$ cat config.mk
export PLATFORM = ihp-sg13g2
export DESIGN_NAME = adc_sample_scheduler_flat
export DESIGN_NICKNAME = d
export VERILOG_FILES = /design/src/rtl/adc_sample_scheduler_if.sv /design/src/rtl/adc_sample_scheduler.sv /design/src/flat_wrapper.sv
export SDC_FILE = /design/constraint.sdc
export NUM_CORES = 1
export LEC_CHECK = 0
export BUFFER_PORTS_ARGS = -buffer_cell sg13g2_buf_2
export CAP_MARGIN = 20
export CORE_MARGIN = 24
export CORE_UTILIZATION = 49
export DETAILED_ROUTE_END_ITERATION = 6
export PLACE_DENSITY = 0.8
export SYNTH_ARGS = -nofsm -noshare
export SYNTH_HDL_FRONTEND = slang
export SYNTH_SLANG_ARGS = --single-unit
$ cat constraint.sdc
create_clock -name clk -period 1.27 [get_ports clk]
set_input_delay 0.254 -clock clk [delete_from_list [all_inputs] [get_ports clk]]
set_output_delay 0.254 -clock clk [all_outputs]
set_load 0.05 [all_outputs]
$ cat src/rtl/adc_sample_scheduler_if.sv
// ADC scheduler bundle: rate/channel config, SPI engine handshake,
// sample consumer handshake and sticky status flags.
interface adc_sample_scheduler_if #(
  parameter int DIV_WIDTH = 16
);
  logic                 enable;
  logic                 alt_mode;
  logic                 ch_cfg;
  logic [DIV_WIDTH-1:0] rate_div;
  logic                 clr_flags;
  logic                 conv_done;
  logic [11:0]          conv_data;
  logic                 start_read;
  logic                 ch_sel;
  logic                 busy;
  logic [11:0]          sample_data;
  logic                 sample_ch;
  logic                 sample_valid;
  logic                 sample_ready;
  logic                 overrun;
  logic                 timeout_err;

  modport master (
    output enable, alt_mode, ch_cfg, rate_div,
    output clr_flags, conv_done, conv_data,
    output sample_ready,
    input  start_read, ch_sel, busy,
    input  sample_data, sample_ch, sample_valid,
    input  overrun, timeout_err
  );

  modport slave (
    input  enable, alt_mode, ch_cfg, rate_div,
    input  clr_flags, conv_done, conv_data,
    input  sample_ready,
    output start_read, ch_sel, busy,
    output sample_data, sample_ch, sample_valid,
    output overrun, timeout_err
  );
endinterface

$ cat src/rtl/adc_sample_scheduler.sv
// Periodic ADC conversion scheduler with one-deep result register.
// Define ADC_SCHED_TIMEOUT_EN to abort conversions stuck in BUSY.
module adc_sample_scheduler #(
  parameter int DIV_WIDTH      = 16,
  parameter int TIMEOUT_CYCLES = 64
) (
  input logic                   clk,
  input logic                   reset,
  adc_sample_scheduler_if.slave bus
);

  typedef enum logic [1:0] {
    S_IDLE,
    S_START,
    S_BUSY,
    S_STORE
  } state_e;

  state_e               state_q, state_d;
  logic [DIV_WIDTH-1:0] cnt_q, cnt_d;
  logic                 tick;
  logic                 tmo;
  logic                 alt_q, alt_d;
  logic                 ch_q, ch_d;
  logic [11:0]          cap_q, cap_d;
  logic [11:0]          data_q, data_d;
  logic                 sch_q, sch_d;
  logic                 valid_q, valid_d;
  logic                 ovr_q, ovr_d;
  logic                 to_q, to_d;

  // >= keeps the timer from running away if rate_div shrinks mid-count
  assign tick = bus.enable && (cnt_q >= bus.rate_div);

  always_comb begin
    cnt_d = '0;
    if (bus.enable && !tick) begin
      cnt_d = cnt_q + 1'b1;
    end
  end

`ifdef ADC_SCHED_TIMEOUT_EN
  localparam int TW = $clog2(TIMEOUT_CYCLES + 1);

  logic [TW-1:0] tmo_q, tmo_d;

  always_comb begin
    tmo_d = '0;
    if (state_q == S_BUSY) begin
      tmo_d = tmo_q + 1'b1;
    end
  end

  assign tmo = (state_q == S_BUSY) &&
               (tmo_q == TW'(TIMEOUT_CYCLES - 1));

  always_ff @(posedge clk) begin
    if (reset) begin
      tmo_q <= '0;
    end else begin
      tmo_q <= tmo_d;
    end
  end
`else
  assign tmo = 1'b0;
`endif

  always_comb begin
    state_d = state_q;
    alt_d   = alt_q;
    ch_d    = ch_q;
    cap_d   = cap_q;
    data_d  = data_q;
    sch_d   = sch_q;
    valid_d = valid_q;
    ovr_d   = ovr_q;
    to_d    = to_q;
    if (bus.clr_flags) begin
      ovr_d = 1'b0;
      to_d  = 1'b0;
    end
    if (valid_q && bus.sample_ready) begin
      valid_d = 1'b0;
    end
    unique case (state_q)
      S_IDLE: begin
        if (tick) begin
          state_d = S_START;
          ch_d    = bus.alt_mode ? alt_q : bus.ch_cfg;
        end
      end
      S_START: begin
        state_d = S_BUSY;
      end
      S_BUSY: begin
        if (bus.conv_done) begin
          state_d = S_STORE;
          cap_d   = bus.conv_data;
        end else if (tmo) begin
          state_d = S_IDLE;
          to_d    = 1'b1;
        end
      end
      S_STORE: begin
        state_d = S_IDLE;
        data_d  = cap_q;
        sch_d   = ch_q;
        valid_d = 1'b1;
        if (valid_q && !bus.sample_ready) begin
          ovr_d = 1'b1;
        end
        if (bus.alt_mode) begin
          alt_d = ~alt_q;
        end
      end
      default: begin
        state_d = S_IDLE;
      end
    endcase
  end

  always_ff @(posedge clk) begin
    if (reset) begin
      state_q <= S_IDLE;
      cnt_q   <= '0;
      alt_q   <= 1'b0;
      ch_q    <= 1'b0;
      cap_q   <= '0;
      data_q  <= '0;
      sch_q   <= 1'b0;
      valid_q <= 1'b0;
      ovr_q   <= 1'b0;
      to_q    <= 1'b0;
    end else begin
      state_q <= state_d;
      cnt_q   <= cnt_d;
      alt_q   <= alt_d;
      ch_q    <= ch_d;
      cap_q   <= cap_d;
      data_q  <= data_d;
      sch_q   <= sch_d;
      valid_q <= valid_d;
      ovr_q   <= ovr_d;
      to_q    <= to_d;
    end
  end

  assign bus.start_read   = (state_q == S_START);
  assign bus.busy         = (state_q == S_START) ||
                            (state_q == S_BUSY);
  assign bus.ch_sel       = ch_q;
  assign bus.sample_data  = data_q;
  assign bus.sample_ch    = sch_q;
  assign bus.sample_valid = valid_q;
  assign bus.overrun      = ovr_q;
  assign bus.timeout_err  = to_q;

endmodule
$ cat src/flat_wrapper.sv
// flat-port wrapper written by rule: the top's interface ports become plain ports
module adc_sample_scheduler_flat 
#(
  parameter int DIV_WIDTH      = 16,
  parameter int TIMEOUT_CYCLES = 64
)
  (clk, reset, bus_enable, bus_alt_mode, bus_ch_cfg, bus_rate_div, bus_clr_flags, bus_conv_done, bus_conv_data, bus_sample_ready, bus_start_read, bus_ch_sel, bus_busy, bus_sample_data, bus_sample_ch, bus_sample_valid, bus_overrun, bus_timeout_err);
  adc_sample_scheduler_if #(.DIV_WIDTH(DIV_WIDTH)) bus_i ();
  input logic clk;
  input logic reset;
  input wire logic [$bits(bus_i.enable)-1:0] bus_enable;
  input wire logic [$bits(bus_i.alt_mode)-1:0] bus_alt_mode;
  input wire logic [$bits(bus_i.ch_cfg)-1:0] bus_ch_cfg;
  input wire logic [$bits(bus_i.rate_div)-1:0] bus_rate_div;
  input wire logic [$bits(bus_i.clr_flags)-1:0] bus_clr_flags;
  input wire logic [$bits(bus_i.conv_done)-1:0] bus_conv_done;
  input wire logic [$bits(bus_i.conv_data)-1:0] bus_conv_data;
  input wire logic [$bits(bus_i.sample_ready)-1:0] bus_sample_ready;
  output wire logic [$bits(bus_i.start_read)-1:0] bus_start_read;
  output wire logic [$bits(bus_i.ch_sel)-1:0] bus_ch_sel;
  output wire logic [$bits(bus_i.busy)-1:0] bus_busy;
  output wire logic [$bits(bus_i.sample_data)-1:0] bus_sample_data;
  output wire logic [$bits(bus_i.sample_ch)-1:0] bus_sample_ch;
  output wire logic [$bits(bus_i.sample_valid)-1:0] bus_sample_valid;
  output wire logic [$bits(bus_i.overrun)-1:0] bus_overrun;
  output wire logic [$bits(bus_i.timeout_err)-1:0] bus_timeout_err;
  assign bus_i.enable = bus_enable;
  assign bus_i.alt_mode = bus_alt_mode;
  assign bus_i.ch_cfg = bus_ch_cfg;
  assign bus_i.rate_div = bus_rate_div;
  assign bus_i.clr_flags = bus_clr_flags;
  assign bus_i.conv_done = bus_conv_done;
  assign bus_i.conv_data = bus_conv_data;
  assign bus_i.sample_ready = bus_sample_ready;
  assign bus_start_read = bus_i.start_read;
  assign bus_ch_sel = bus_i.ch_sel;
  assign bus_busy = bus_i.busy;
  assign bus_sample_data = bus_i.sample_data;
  assign bus_sample_ch = bus_i.sample_ch;
  assign bus_sample_valid = bus_i.sample_valid;
  assign bus_overrun = bus_i.overrun;
  assign bus_timeout_err = bus_i.timeout_err;
  adc_sample_scheduler #(.DIV_WIDTH(DIV_WIDTH), .TIMEOUT_CYCLES(TIMEOUT_CYCLES)) u_core (.clk(clk), .reset(reset), .bus(bus_i));
endmodule
# After elaboration in Yosys (flattened, before gate mapping)
# Cells that the tools add are included.
[word_totals]
output_inout_bits = 19
wordCells = 41
ff_bits = 47
in_bits = 36
[op_classes]
magnitude_cmp = 1
bitwise = 2
add_sub_neg = 1
muxes = 9
reduce_logical = 14
n_eq_ne = 5
[ops]
columns = ["cell", "count"]
rows = [
  ["16-bit by 1-bit adder with 16-bit output, second input constant", 1],
  ["16-bit greater-or-equal comparator", 1],
  ["2-bit case mux with 4 select lines", 1],
  ["2-bit AND reduction", 4],
  ["1-bit two-way mux", 6],
  ["2-bit equality test, second input constant", 2],
  ["1-bit logical AND", 4],
  ["2-bit two-way mux", 2],
  ["2-bit by 1-bit equality test with 1-bit output, second input constant", 1],
  ["1-bit logical NOT", 2],
  ["2-bit logical NOT", 1],
  ["2-bit by 1-bit != test with 1-bit output, second input constant", 1],
  ["2-bit != test, second input constant", 1],
  ["1-bit inverter", 2],
  ["2-bit nonzero test", 1],
  ["2-bit OR reduction", 1],
  ["1-bit logical OR", 1],
]

# Logic depth before layout (Yosys ltp)
# Gate-level depths: netlist of run 1.
[depth]
ltp_word = 6
ltp_mapped = 8

# Worst setup path after synthesis of run 1
# OpenSTA, ideal clock, no wires.
[synth_timing]
path_kind = "input to register"
startpoint = "input port bus_rate_div[9]"
endpoint = "register u_core.cnt_q[7]"
cell_stages = 8
path_slack_ps = -45
path_buffers = 1
t_arrival_ps = 1199
path_cell_list = "nand2b_1 > a221oi_1 > nor3_1 > nor3_1 > a221oi_1 > nor4_2 > buf_8 > and2_1"
[synth_via]
elab_chain_len = 6
[synth_rtl]
columns = ["item", "line", "source"]
rows = [
  ["from (decl)", "flat_wrapper.sv:14", "input wire logic [$bits(bus_i.rate_div)-1:0] bus_rate_div;"],
  ["16-bit greater-or-equal comparator", "adc_sample_scheduler.sv:33", "assign tick = bus.enable && (cnt_q >= bus.rate_div);"],
  ["1-bit logical AND", "adc_sample_scheduler.sv:33", ""],
  ["1-bit logical NOT", "adc_sample_scheduler.sv:37", "if (bus.enable && !tick) begin"],
  ["1-bit logical AND", "adc_sample_scheduler.sv:37", ""],
  ["1-bit inverter (no source line)", "-", ""],
  ["2-bit OR reduction (no source line)", "-", ""],
  ["to (signal assigned)", "adc_sample_scheduler.sv:136", "cnt_q <= cnt_d;"],
  ["to (decl)", "adc_sample_scheduler.sv:20", "logic [DIV_WIDTH-1:0] cnt_q, cnt_d;"],
]
# No other way between the ends.
# A chain may end at the register's enable or synchronous reset.

# Worst setup path in the final report of run 1
[layout_timing]
startpoint = "register u_core.cnt_q[14]"
endpoint = "register u_core.state_q[0]"
[layout_via]
elab_chain_len = 4
[layout_rtl]
columns = ["item", "line", "source"]
rows = [
  ["16-bit greater-or-equal comparator", "adc_sample_scheduler.sv:33", ""],
  ["1-bit logical AND", "adc_sample_scheduler.sv:33", ""],
  ["2-bit by 1-bit != test with 1-bit output (no source line)", "-", ""],
  ["2-bit AND reduction (no source line)", "-", ""],
  ["to (signal assigned)", "adc_sample_scheduler.sv:135", "state_q <= state_d;"],
  ["to (decl)", "adc_sample_scheduler.sv:19", "state_e state_q, state_d;"],
]
# No other way between the ends.

==> flow_metrics.env, run 1 <==
export IMPL_status="finished, violations left"
export IMPL_violations="setup timing"
export IMPL_seqCellArea_sq_um=2313
export IMPL_rsz0062_at_grt="true"
export IMPL_ys_flop_type="dfrbpq_1"
export IMPL_io_pins=55
export IMPL_placedCellCount=392
export IMPL_synth_compound_area_share_pct=10.15
export IMPL_hold_ws_ns=0.1948
export IMPL_synth_area_leaders="dfrbpq_1, nand2_1, a21oi_1"
export IMPL_die_h_um=141.4
export IMPL_worst_path_max_delay_cell="dfrbpq_2"
export IMPL_grt_overflow_total=0
export IMPL_drv_fanout=0
export IMPL_placed_cell_area_sq_um=5274
export IMPL_synth_seq_cells=47
export IMPL_total_power_mw=2.695
export IMPL_yosysMostFrequentCell="nand2_1"
export IMPL_crit_chain="xnor2_1 > nand4_1 > nor4_2 > nand2_1 > a221oi_1 > buf_2 > o21ai_1 > buf_1 > a21oi_2"
export IMPL_synth_comb_area_leader="simple AND/OR/NAND/NOR gates"
export IMPL_area_delta_synth_final_pct=28.58
export IMPL_setup_viol=15
export IMPL_critPathLaunchType="flop"
export IMPL_antenna_found_initial=0
export IMPL_clk_pin_slew_worst_paths_ns=0.05
export IMPL_design_die_area_sq_um=19990
export IMPL_whs_path_depth=3
export IMPL_grt_pass1_wl_mm=13.68
export IMPL_maxCapViolations=0
export IMPL_ys_warn_count=1
export IMPL_max_stage_delay_ns=0.20
export IMPL_clkSinkCount=47
export IMPL_cts_tree="done"
export IMPL_tapCellCount=0
export IMPL_cp_required_ns=1.37
export IMPL_insertion_delay_ns=0.23
export IMPL_numCtsBuffers=9
export IMPL_post_place_ws_ns=-0.2074
export IMPL_worst_pin_slew_ns=0.2268
export IMPL_synth_xor_area_share_pct=6.115
export IMPL_slew_limit_headroom_pct=90.96
export IMPL_wl_per_cell_um=21.42
export IMPL_syn_inst=266
export IMPL_grt_max_degree=9
export IMPL_setup_slack_ns=-0.06254
export IMPL_start_util_pct=50.58
export IMPL_io_buffers=53
export IMPL_instances_no_fill=407
export IMPL_grt_total_usage_pct=6.216
export IMPL_ys_top_cells_by_count="nand2_1, dfrbpq_1, a21oi_1, and2_1, nor2b_1"
export IMPL_cts_path_max_buffers=2
export IMPL_hp_start="bus_conv_data[3]"
export IMPL_antenna_left=0
export IMPL_hp_class="in2reg"
export IMPL_core_rowCount=24
export IMPL_drive_above_1_share_pct=20.39
export IMPL_r2r_start="u_core.cnt_q[14]"
export IMPL_power_density_nw_per_um2=490.6
export IMPL_yosysSeqAreaShare_pct=53.89
export IMPL_gp_congestion=0.5075
export IMPL_syn_cell_area_sq_um=4273
export IMPL_worstSetupPathType="reg2reg"
export IMPL_setup_tns_ns=-0.3419
export IMPL_die_w_um=141.4
export IMPL_setup_worst_path_start="u_core.cnt_q[14]"
export IMPL_hpwl_mm=6.940
export IMPL_muxShareOfSynthArea_pct=0
export IMPL_fin_skew_ns=0.005578
export IMPL_fmax_mhz=750.4
export IMPL_nFillCells=447
export IMPL_cts_htree_levels=3
export IMPL_ys_types=26
export IMPL_drc_errors=0
export IMPL_grt_pass1_vias=2141
export IMPL_nets=444
export IMPL_period_needed_ns=1.333
export IMPL_yosys_area_top_type_share_pct=53.89
export IMPL_end_kind="flop"
export IMPL_hold_viol=0
export IMPL_wl_mm=8.716
export IMPL_p_leak_nw=208.4
export IMPL_root_buffer="buf_4"
export IMPL_drt_iter0_drc=165
export IMPL_vdd_drop_max_v=0.004563
export IMPL_finalMaxSlewViolations=0
export IMPL_core_sq_um=8448
export IMPL_worstPathArrival_ns=1.44
export IMPL_utilization_pct=65.03
export IMPL_first_pass_iters=4
export IMPL_ctsHoldBuffers=0
export IMPL_cp_max_fo=2
export IMPL_synth_avg_cell_area_sq_um=16.06
export IMPL_finalCritPeriodShare_pct=104.9
export IMPL_design_area_sq_um=5494
export IMPL_reg2reg_depth=9
export IMPL_multi_input_area_sq_um=1836
export IMPL_yosys_area_share_simple_pct=25.99
export IMPL_diodes=0
export IMPL_vias_per_cell=5.172
export IMPL_synth_top_area_cell="dfrbpq_1"
export IMPL_vias=2105
cell families (layout without fill, tap and decap cells):
family,Yosys count,in the layout
AND/OR/NAND/NOR,133,133
flip-flops,47,47
AO/OA/AOI/OAI,45,45
buffers and inverters,21,116
XOR/XNOR,18,18
other,2,48
state kept, by name, summed over array words and instances, names as in the netlist:
register and cells:
u_core.alt_q 1, u_core.cap_q 12, u_core.bus.sample_data 12, u_core.bus.ch_sel 1
u_core.cnt_q 16, u_core.bus.sample_valid 1, u_core.bus.overrun 1, u_core.bus.sample_ch 1
u_core.state_q 2
layer usage:
metal | vias up | wire [um] | global-route usage [%]
Metal4 | 0 | 262 | 0.3047
Metal1 | 1139 | - | -
Metal3 | 48 | 3387 | 8.589
Metal5 | - | 0 | 0
Metal2 | 918 | 5066 | 17.04
what timing repair did:
item,4_1_cts,5_1_grt
setup buffers,3,2
pin swaps,6,10
endpoints found under the setup margin,18,18
endpoints found under the hold margin,0,0
gates resized for setup,3,10
final timing paths:
check | endpoint | slack (ns)
worst max register to register | u_core.state_q[0] | -0.06
worst min-delay path | u_core.cap_q[3] | 0.19
worst max-delay path | u_core.state_q[0] | -0.06
worst min register to register | u_core.cap_q[7] | 0.30
worst max-delay path: cells and delay by family (launching register included):
family | cells | cell delay (ns)
compound gates | 3 | 0.30
xor+xnor | 1 | 0.09
buf+inv | 2 | 0.25
flops | 1 | 0.20
simple gates | 3 | 0.38
where the power goes:
group / internal [mW] / total [mW] / switching [mW]
registers: 2.00 / 2.00 / 0.00184
logic: 0.0557 / 0.121 / 0.0652
clock network: 0.263 / 0.573 / 0.310
final cells by class:
type,count,share of cell area (%)
inverter,10,0.9908
clock buffer,9,2.378
clock inverter,1,0.09908
timing repair buffer,96,14.66
multi-input combinational,196,33.42
sequential,47,42.11
tie,48,6.341
cells in the final DEF (no fill, tap or decap):
cell and instances:
a21oi_1 28, a21oi_2 1, a221oi_1 4, a22oi_1 2, and2_1 15, and4_2 1
buf_1 36, buf_2 60, buf_4 9, dfrbpq_1 41, dfrbpq_2 6, inv_1 11
nand2_1 63, nand2b_1 13, nand3_1 3, nand4_1 3, nor2_1 11, nor2b_1 14
nor2b_2 1, nor3_1 3, nor3_2 1, nor4_2 3, o21ai_1 10, or2_1 1
or2_2 1, tiehi 47, tielo 1, xnor2_1 11, xor2_1 7
(Power assumes the default switching activity.)
==> inputs of run 2 (changes only) <==
--- a/config.mk
+++ b/config.mk
@@ -7,10 +7,11 @@
 export LEC_CHECK = 0
 export BUFFER_PORTS_ARGS = -buffer_cell sg13g2_buf_2
 export CAP_MARGIN = 20
+export CORE_ASPECT_RATIO = 0.5
 export CORE_MARGIN = 24
 export CORE_UTILIZATION = 49
 export DETAILED_ROUTE_END_ITERATION = 6
-export PLACE_DENSITY = 0.8
+export PLACE_DENSITY = 0.77
 export SYNTH_ARGS = -nofsm -noshare
 export SYNTH_HDL_FRONTEND = slang
 export SYNTH_SLANG_ARGS = --single-unit
==> constraint.sdc (replaced) <==
create_clock -name clk -period 1.65 [get_ports clk]
set_input_delay 0.33 -clock clk [delete_from_list [all_inputs] [get_ports clk]]
set_output_delay 0.33 -clock clk [all_outputs]
set_load 0.05 [all_outputs]
==> flow_metrics.env, run 2 (synthesis gave the netlist of run 1 again) <==
export IMPL_status="completed"
export IMPL_design_die_area_sq_um=20530
export IMPL_io_pins=55
export IMPL_maxCapViolations=0
export IMPL_grt_pass1_vias=2057
export IMPL_grt_pass1_wl_mm=12.57
export IMPL_instances_no_fill=376
export IMPL_largest_reg_flops=16
export IMPL_die_w_um=180.1
export IMPL_grt_overflow_total=0
export IMPL_fmax_mhz=703.4
export IMPL_hold_viol=0
export IMPL_cts_tree="done"
export IMPL_placedCellCount=366
export IMPL_reg2reg_to="u_core.cnt_q[5]"
export IMPL_cts_path_max_buffers=2
export IMPL_core_rowCount=16
export IMPL_antenna_left=0
export IMPL_grt_total_usage_pct=5.443
export IMPL_drt_iter0_drc=88
export IMPL_start_util_pct=53.52
export IMPL_setup_viol=0
export IMPL_core_sq_um=7983
export IMPL_regMostFlops="u_core.cnt_q"
export IMPL_clkSinkCount=47
export IMPL_seqCellArea_sq_um=2302
export IMPL_ff2ff_setup_slack_ns=0.23
export IMPL_wl_mm=7.885
export IMPL_root_buffer="buf_4"
export IMPL_vias_per_cell=5.064
export IMPL_hp_class="in2reg"
export IMPL_drc_errors=0
export IMPL_wl_per_cell_um=20.97
export IMPL_cp_max_fo=7
export IMPL_hold_end="u_core.state_q[0]"
export IMPL_final_common_cell="nand2_1"
export IMPL_die_h_um=114.0
export IMPL_power_density_nw_per_um2=395.3
export IMPL_nets=413
export IMPL_drv_fanout=0
export IMPL_insertion_delay_ns=0.23
export IMPL_critPathLaunchType="flop"
export IMPL_finalCritPeriodShare_pct=86.17
export IMPL_drive_above_1_share_pct=17.55
export IMPL_cts_htree_levels=3
export IMPL_worstSetupPathType="reg2reg"
export IMPL_setup_tns_ns=0
export IMPL_diodes=0
export IMPL_slew_limit_headroom_pct=89.10
export IMPL_fin_skew_ns=0.003925
export IMPL_clk_pin_slew_worst_paths_ns=0.05
export IMPL_utilization_pct=65.32
export IMPL_worstPathArrival_ns=1.54
export IMPL_whs_path_depth=2
export IMPL_p_leak_nw=190.1
export IMPL_tapCellCount=0
export IMPL_cts_repair_resized=0
export IMPL_hp_start="reset"
export IMPL_nFillCells=427
export IMPL_cp_required_ns=1.76
export IMPL_hpwl_mm=6.497
export IMPL_reg2reg_depth=8
export IMPL_vdd_drop_max_v=0.008904
export IMPL_cts_setup_buffers=0
export IMPL_finalMaxSlewViolations=0
export IMPL_vias=1904
export IMPL_final_cell_mix="nand2_1, buf_2, dfrbpq_1, tiehi, a21oi_1"
export IMPL_ctsHoldBuffers=0
export IMPL_rsz0062_at_grt="false"
export IMPL_r2r_start="u_core.cnt_q[9]"
export IMPL_worst_pin_slew_ns=0.2733
export IMPL_gp_congestion=0.4995
export IMPL_area_delta_synth_final_pct=22.04
export IMPL_multi_input_area_sq_um=1805
export IMPL_period_needed_ns=1.422
export IMPL_end_kind="flop"
export IMPL_io_buffers=53
export IMPL_grt_max_degree=9
export IMPL_first_pass_iters=4
export IMPL_numCtsBuffers=9
export IMPL_antenna_found_initial=0
## run 2: cell types whose count changed in the layout (fill, tap and decap cells not counted)
| cell | change |
|---|---|
| buf_1 | -24 |
| buf_2 | -7 |
| dfrbpq_1 | +6 |
| dfrbpq_2 | -6 |
| nor4_1 | +2 |
| nor4_2 | -2 |
| a21oi_1 | +1 |
| a21oi_2 | -1 |
| nor2b_1 | +1 |
| nor2b_2 | -1 |
## run 2: cell type report
class / count / area share (%)
flip-flops and latches: 47 / 44.15
multi-input cells: 196 / 34.62
repair buffers: 65 / 10.89
tie cells: 48 / 6.681
clock buffers: 9 / 2.505
inverters: 10 / 1.044
clock inverters: 1 / 0.1044
## run 2: report_power, final
part	internal (mW)	total [mW]	switching (mW)
Sequential	1.54	1.54	0.00241
Clock	0.202	0.439	0.237
Combinational	0.0370	0.0817	0.0447
Total	1.78	2.06	0.284
## run 2: critical path: stages, from the launching register on
cell,delay (ns)
dfrbpq_1,0.22
nand2b_1,0.12
a221oi_1,0.16
nor3_1,0.06
nor3_1,0.11
a221oi_1,0.15
nor4_2,0.19
buf_1,0.19
and2_1,0.12
## run 2: layer usage
metal	routed length [um]	track usage, %
Metal5	0	0
Metal4	31	0
Metal3	3309	8.212
Metal2	4543	14.47
## run 2: worst max-delay path by stage
stage,end,start
3_5_place_dp,u_core.cnt_q[5],bus_rate_div[3]
3_3_place_gp,u_core.cnt_q[7],bus_rate_div[9]
2_1_floorplan,u_core.cnt_q[7],bus_rate_div[9]
5_1_grt,u_core.cnt_q[15],u_core.cnt_q[1]
4_1_cts,u_core.cnt_q[15],u_core.cnt_q[1]
6_report,u_core.cnt_q[5],u_core.cnt_q[9]
## run 2: stage by stage
step                      worst slack [ns]  total power, mW  hold slack [ns]  instance area [sq um]
after CTS                           0.2221            2.081           0.2396                   5215
after global placement              0.1450            1.638           0.2823                   5079
after global routing                0.1087            2.136           0.2274                   5215
final                               0.2282            2.061           0.2575                   5215
after floorplan                     0.2586            1.605           0.2697                   4607
after detailed placement            0.1041            1.640           0.2906                   5079
==> inputs of run 3 (changes only) <==
--- a/config.mk
+++ b/config.mk
@@ -5,12 +5,14 @@
 export SDC_FILE = /design/constraint.sdc
 export NUM_CORES = 1
 export LEC_CHECK = 0
+export ABC_CLOCK_PERIOD_IN_PS = 1650
 export BUFFER_PORTS_ARGS = -buffer_cell sg13g2_buf_2
 export CAP_MARGIN = 20
 export CORE_ASPECT_RATIO = 0.5
 export CORE_MARGIN = 24
 export CORE_UTILIZATION = 49
 export DETAILED_ROUTE_END_ITERATION = 6
+export HOLD_SLACK_MARGIN = 0.12
 export PLACE_DENSITY = 0.77
 export SYNTH_ARGS = -nofsm -noshare
 export SYNTH_HDL_FRONTEND = slang
==> constraint.sdc (replaced) <==
create_clock -name clk -period 1.65 [get_ports clk]
set_input_delay 0.0825 -clock clk [delete_from_list [all_inputs] [get_ports clk]]
set_output_delay 0.0825 -clock clk [all_outputs]
set_load 0.05 [all_outputs]
==> flow_metrics.env, run 3 (synthesis gave the netlist of run 1 again) <==
export IMPL_status="completed"
export IMPL_rsz0062_at_grt="false"
export IMPL_fin_skew_ns=0.004030
export IMPL_hp_class="in2reg"
export IMPL_instances_no_fill=390
export IMPL_drt_iter0_drc=120
export IMPL_gp_congestion=0.5021
export IMPL_cts_htree_levels=3
export IMPL_maxCapViolations=0
export IMPL_period_needed_ns=1.468
export IMPL_reg2reg_depth=7
export IMPL_finalMaxSlewViolations=0
export IMPL_ff2ff_setup_slack_ns=0.18
export IMPL_numCtsBuffers=9
export IMPL_largest_reg_flops=16
export IMPL_finalCritPeriodShare_pct=88.97
export IMPL_cp_max_fo=6
export IMPL_r2r_start="u_core.cnt_q[1]"
export IMPL_start_util_pct=53.52
export IMPL_final_cell_mix="nand2_1, buf_2, dfrbpq_1, tiehi, a21oi_1"
export IMPL_worstSetupPathType="reg2reg"
export IMPL_placedCellCount=364
export IMPL_core_sq_um=7983
export IMPL_cts_tree="done"
export IMPL_clk_pin_slew_worst_paths_ns=0.05
export IMPL_vias=2010
export IMPL_drive_above_1_share_pct=16.92
export IMPL_regMostFlops="u_core.cnt_q"
export IMPL_io_pins=55
export IMPL_io_buffers=53
export IMPL_core_rowCount=16
export IMPL_hold_viol=0
export IMPL_first_pass_iters=4
export IMPL_wl_mm=8.070
export IMPL_critPathLaunchType="flop"
export IMPL_cts_path_max_buffers=2
export IMPL_p_leak_nw=188.0
export IMPL_drv_fanout=0
export IMPL_end_kind="flop"
export IMPL_diodes=0
export IMPL_setup_viol=0
export IMPL_design_area_sq_um=5461
export IMPL_tapCellCount=0
export IMPL_fmax_mhz=681.2
export IMPL_hold_end="u_core.cnt_q[4]"
export IMPL_vias_per_cell=5.154
export IMPL_reg2reg_to="u_core.cnt_q[15]"
export IMPL_clkSinkCount=47
export IMPL_drc_errors=0
export IMPL_area_delta_synth_final_pct=27.81
export IMPL_wl_per_cell_um=20.69
export IMPL_final_common_cell="nand2_1"
export IMPL_whs_path_depth=4
export IMPL_grt_max_degree=9
export IMPL_worst_pin_slew_ns=0.2786
export IMPL_root_buffer="buf_4"
export IMPL_setup_slack_ns=0.1820
export IMPL_antenna_found_initial=0
export IMPL_grt_overflow_total=0
export IMPL_cts_repair_resized=0
export IMPL_vdd_drop_max_v=0.007874
export IMPL_die_h_um=114.0
export IMPL_hpwl_mm=6.235
export IMPL_insertion_delay_ns=0.23
export IMPL_power_density_nw_per_um2=383.4
export IMPL_nets=427
export IMPL_grt_total_usage_pct=5.538
export IMPL_hp_start="bus_enable"
export IMPL_grt_pass1_wl_mm=12.73
export IMPL_cp_required_ns=1.76
export IMPL_placed_cell_area_sq_um=5064
export IMPL_post_place_ws_ns=0.1954
export IMPL_grt_pass1_vias=2115
export IMPL_die_w_um=180.1
export IMPL_design_die_area_sq_um=20530
export IMPL_antenna_left=0
export IMPL_setup_tns_ns=0
export IMPL_slew_limit_headroom_pct=88.89
export IMPL_worstPathArrival_ns=1.58
run 3: cell type report:
class | count | area, sq um
timing repair buffer | 79 | 814.7
clock inverter | 1 | 5.443
fill | 378 | 2522
sequential | 47 | 2302
multi-input combinational | 196 | 1805
tie | 48 | 348.4
inverter | 10 | 54.43
clock buffer | 9 | 130.6
run 3: worst max-delay path, stage by stage (launching register included):
cell and delay [ns]:
dfrbpq_1 0.24, and4_2 0.23, nand4_1 0.28, nor3_2 0.19, nand3_1 0.15, nor2_1 0.13, a21oi_1 0.09, nor2b_1 0.05
run 3: per-stage QoR:
stage	hold slack, ns	utilization (%)	power [mW]
2_1_floorplan	0.1883	-	1.605
3_3_place_gp	0.2394	63.43	1.637
3_5_place_dp	0.2450	63.43	1.639
4_1_cts	0.1228	68.41	2.099
5_1_grt	0.1243	68.41	2.155
6_report	0.1213	68.41	2.094
run 3: how the worst max path moves through the flow:
stage	cells past startpoint	slack [ns]	to	from
2_1_floorplan	7	0.34	u_core.cnt_q[14]	u_core.cnt_q[1]
3_3_place_gp	8	0.24	u_core.cnt_q[0]	u_core.cnt_q[9]
3_5_place_dp	8	0.20	u_core.cnt_q[0]	u_core.cnt_q[9]
4_1_cts	8	0.18	u_core.cnt_q[0]	u_core.cnt_q[9]
5_1_grt	8	0.02	u_core.cnt_q[0]	u_core.cnt_q[9]
6_report	7	0.18	u_core.cnt_q[15]	u_core.cnt_q[1]
run 3: repair_timing:
item | CTS | global route
hold buffers | 16 | 0
endpoints found under the hold margin | 20 | 0
setup buffers | 0 | 0
run 3: power breakdown:
group	internal [mW]	switching [mW]	total, mW
registers	1.54	0.00192	1.54
logic	0.0569	0.0477	0.105
clock network	0.202	0.247	0.449
total	1.80	0.296	2.09
run 3: per-layer routing:
layer	vias to the layer above	GRT usage (%)	wire length, um
Metal1	1106	-	-
Metal5	-	0	0
Metal4	0	0	108
Metal3	27	8.609	3498
Metal2	877	14.38	4463
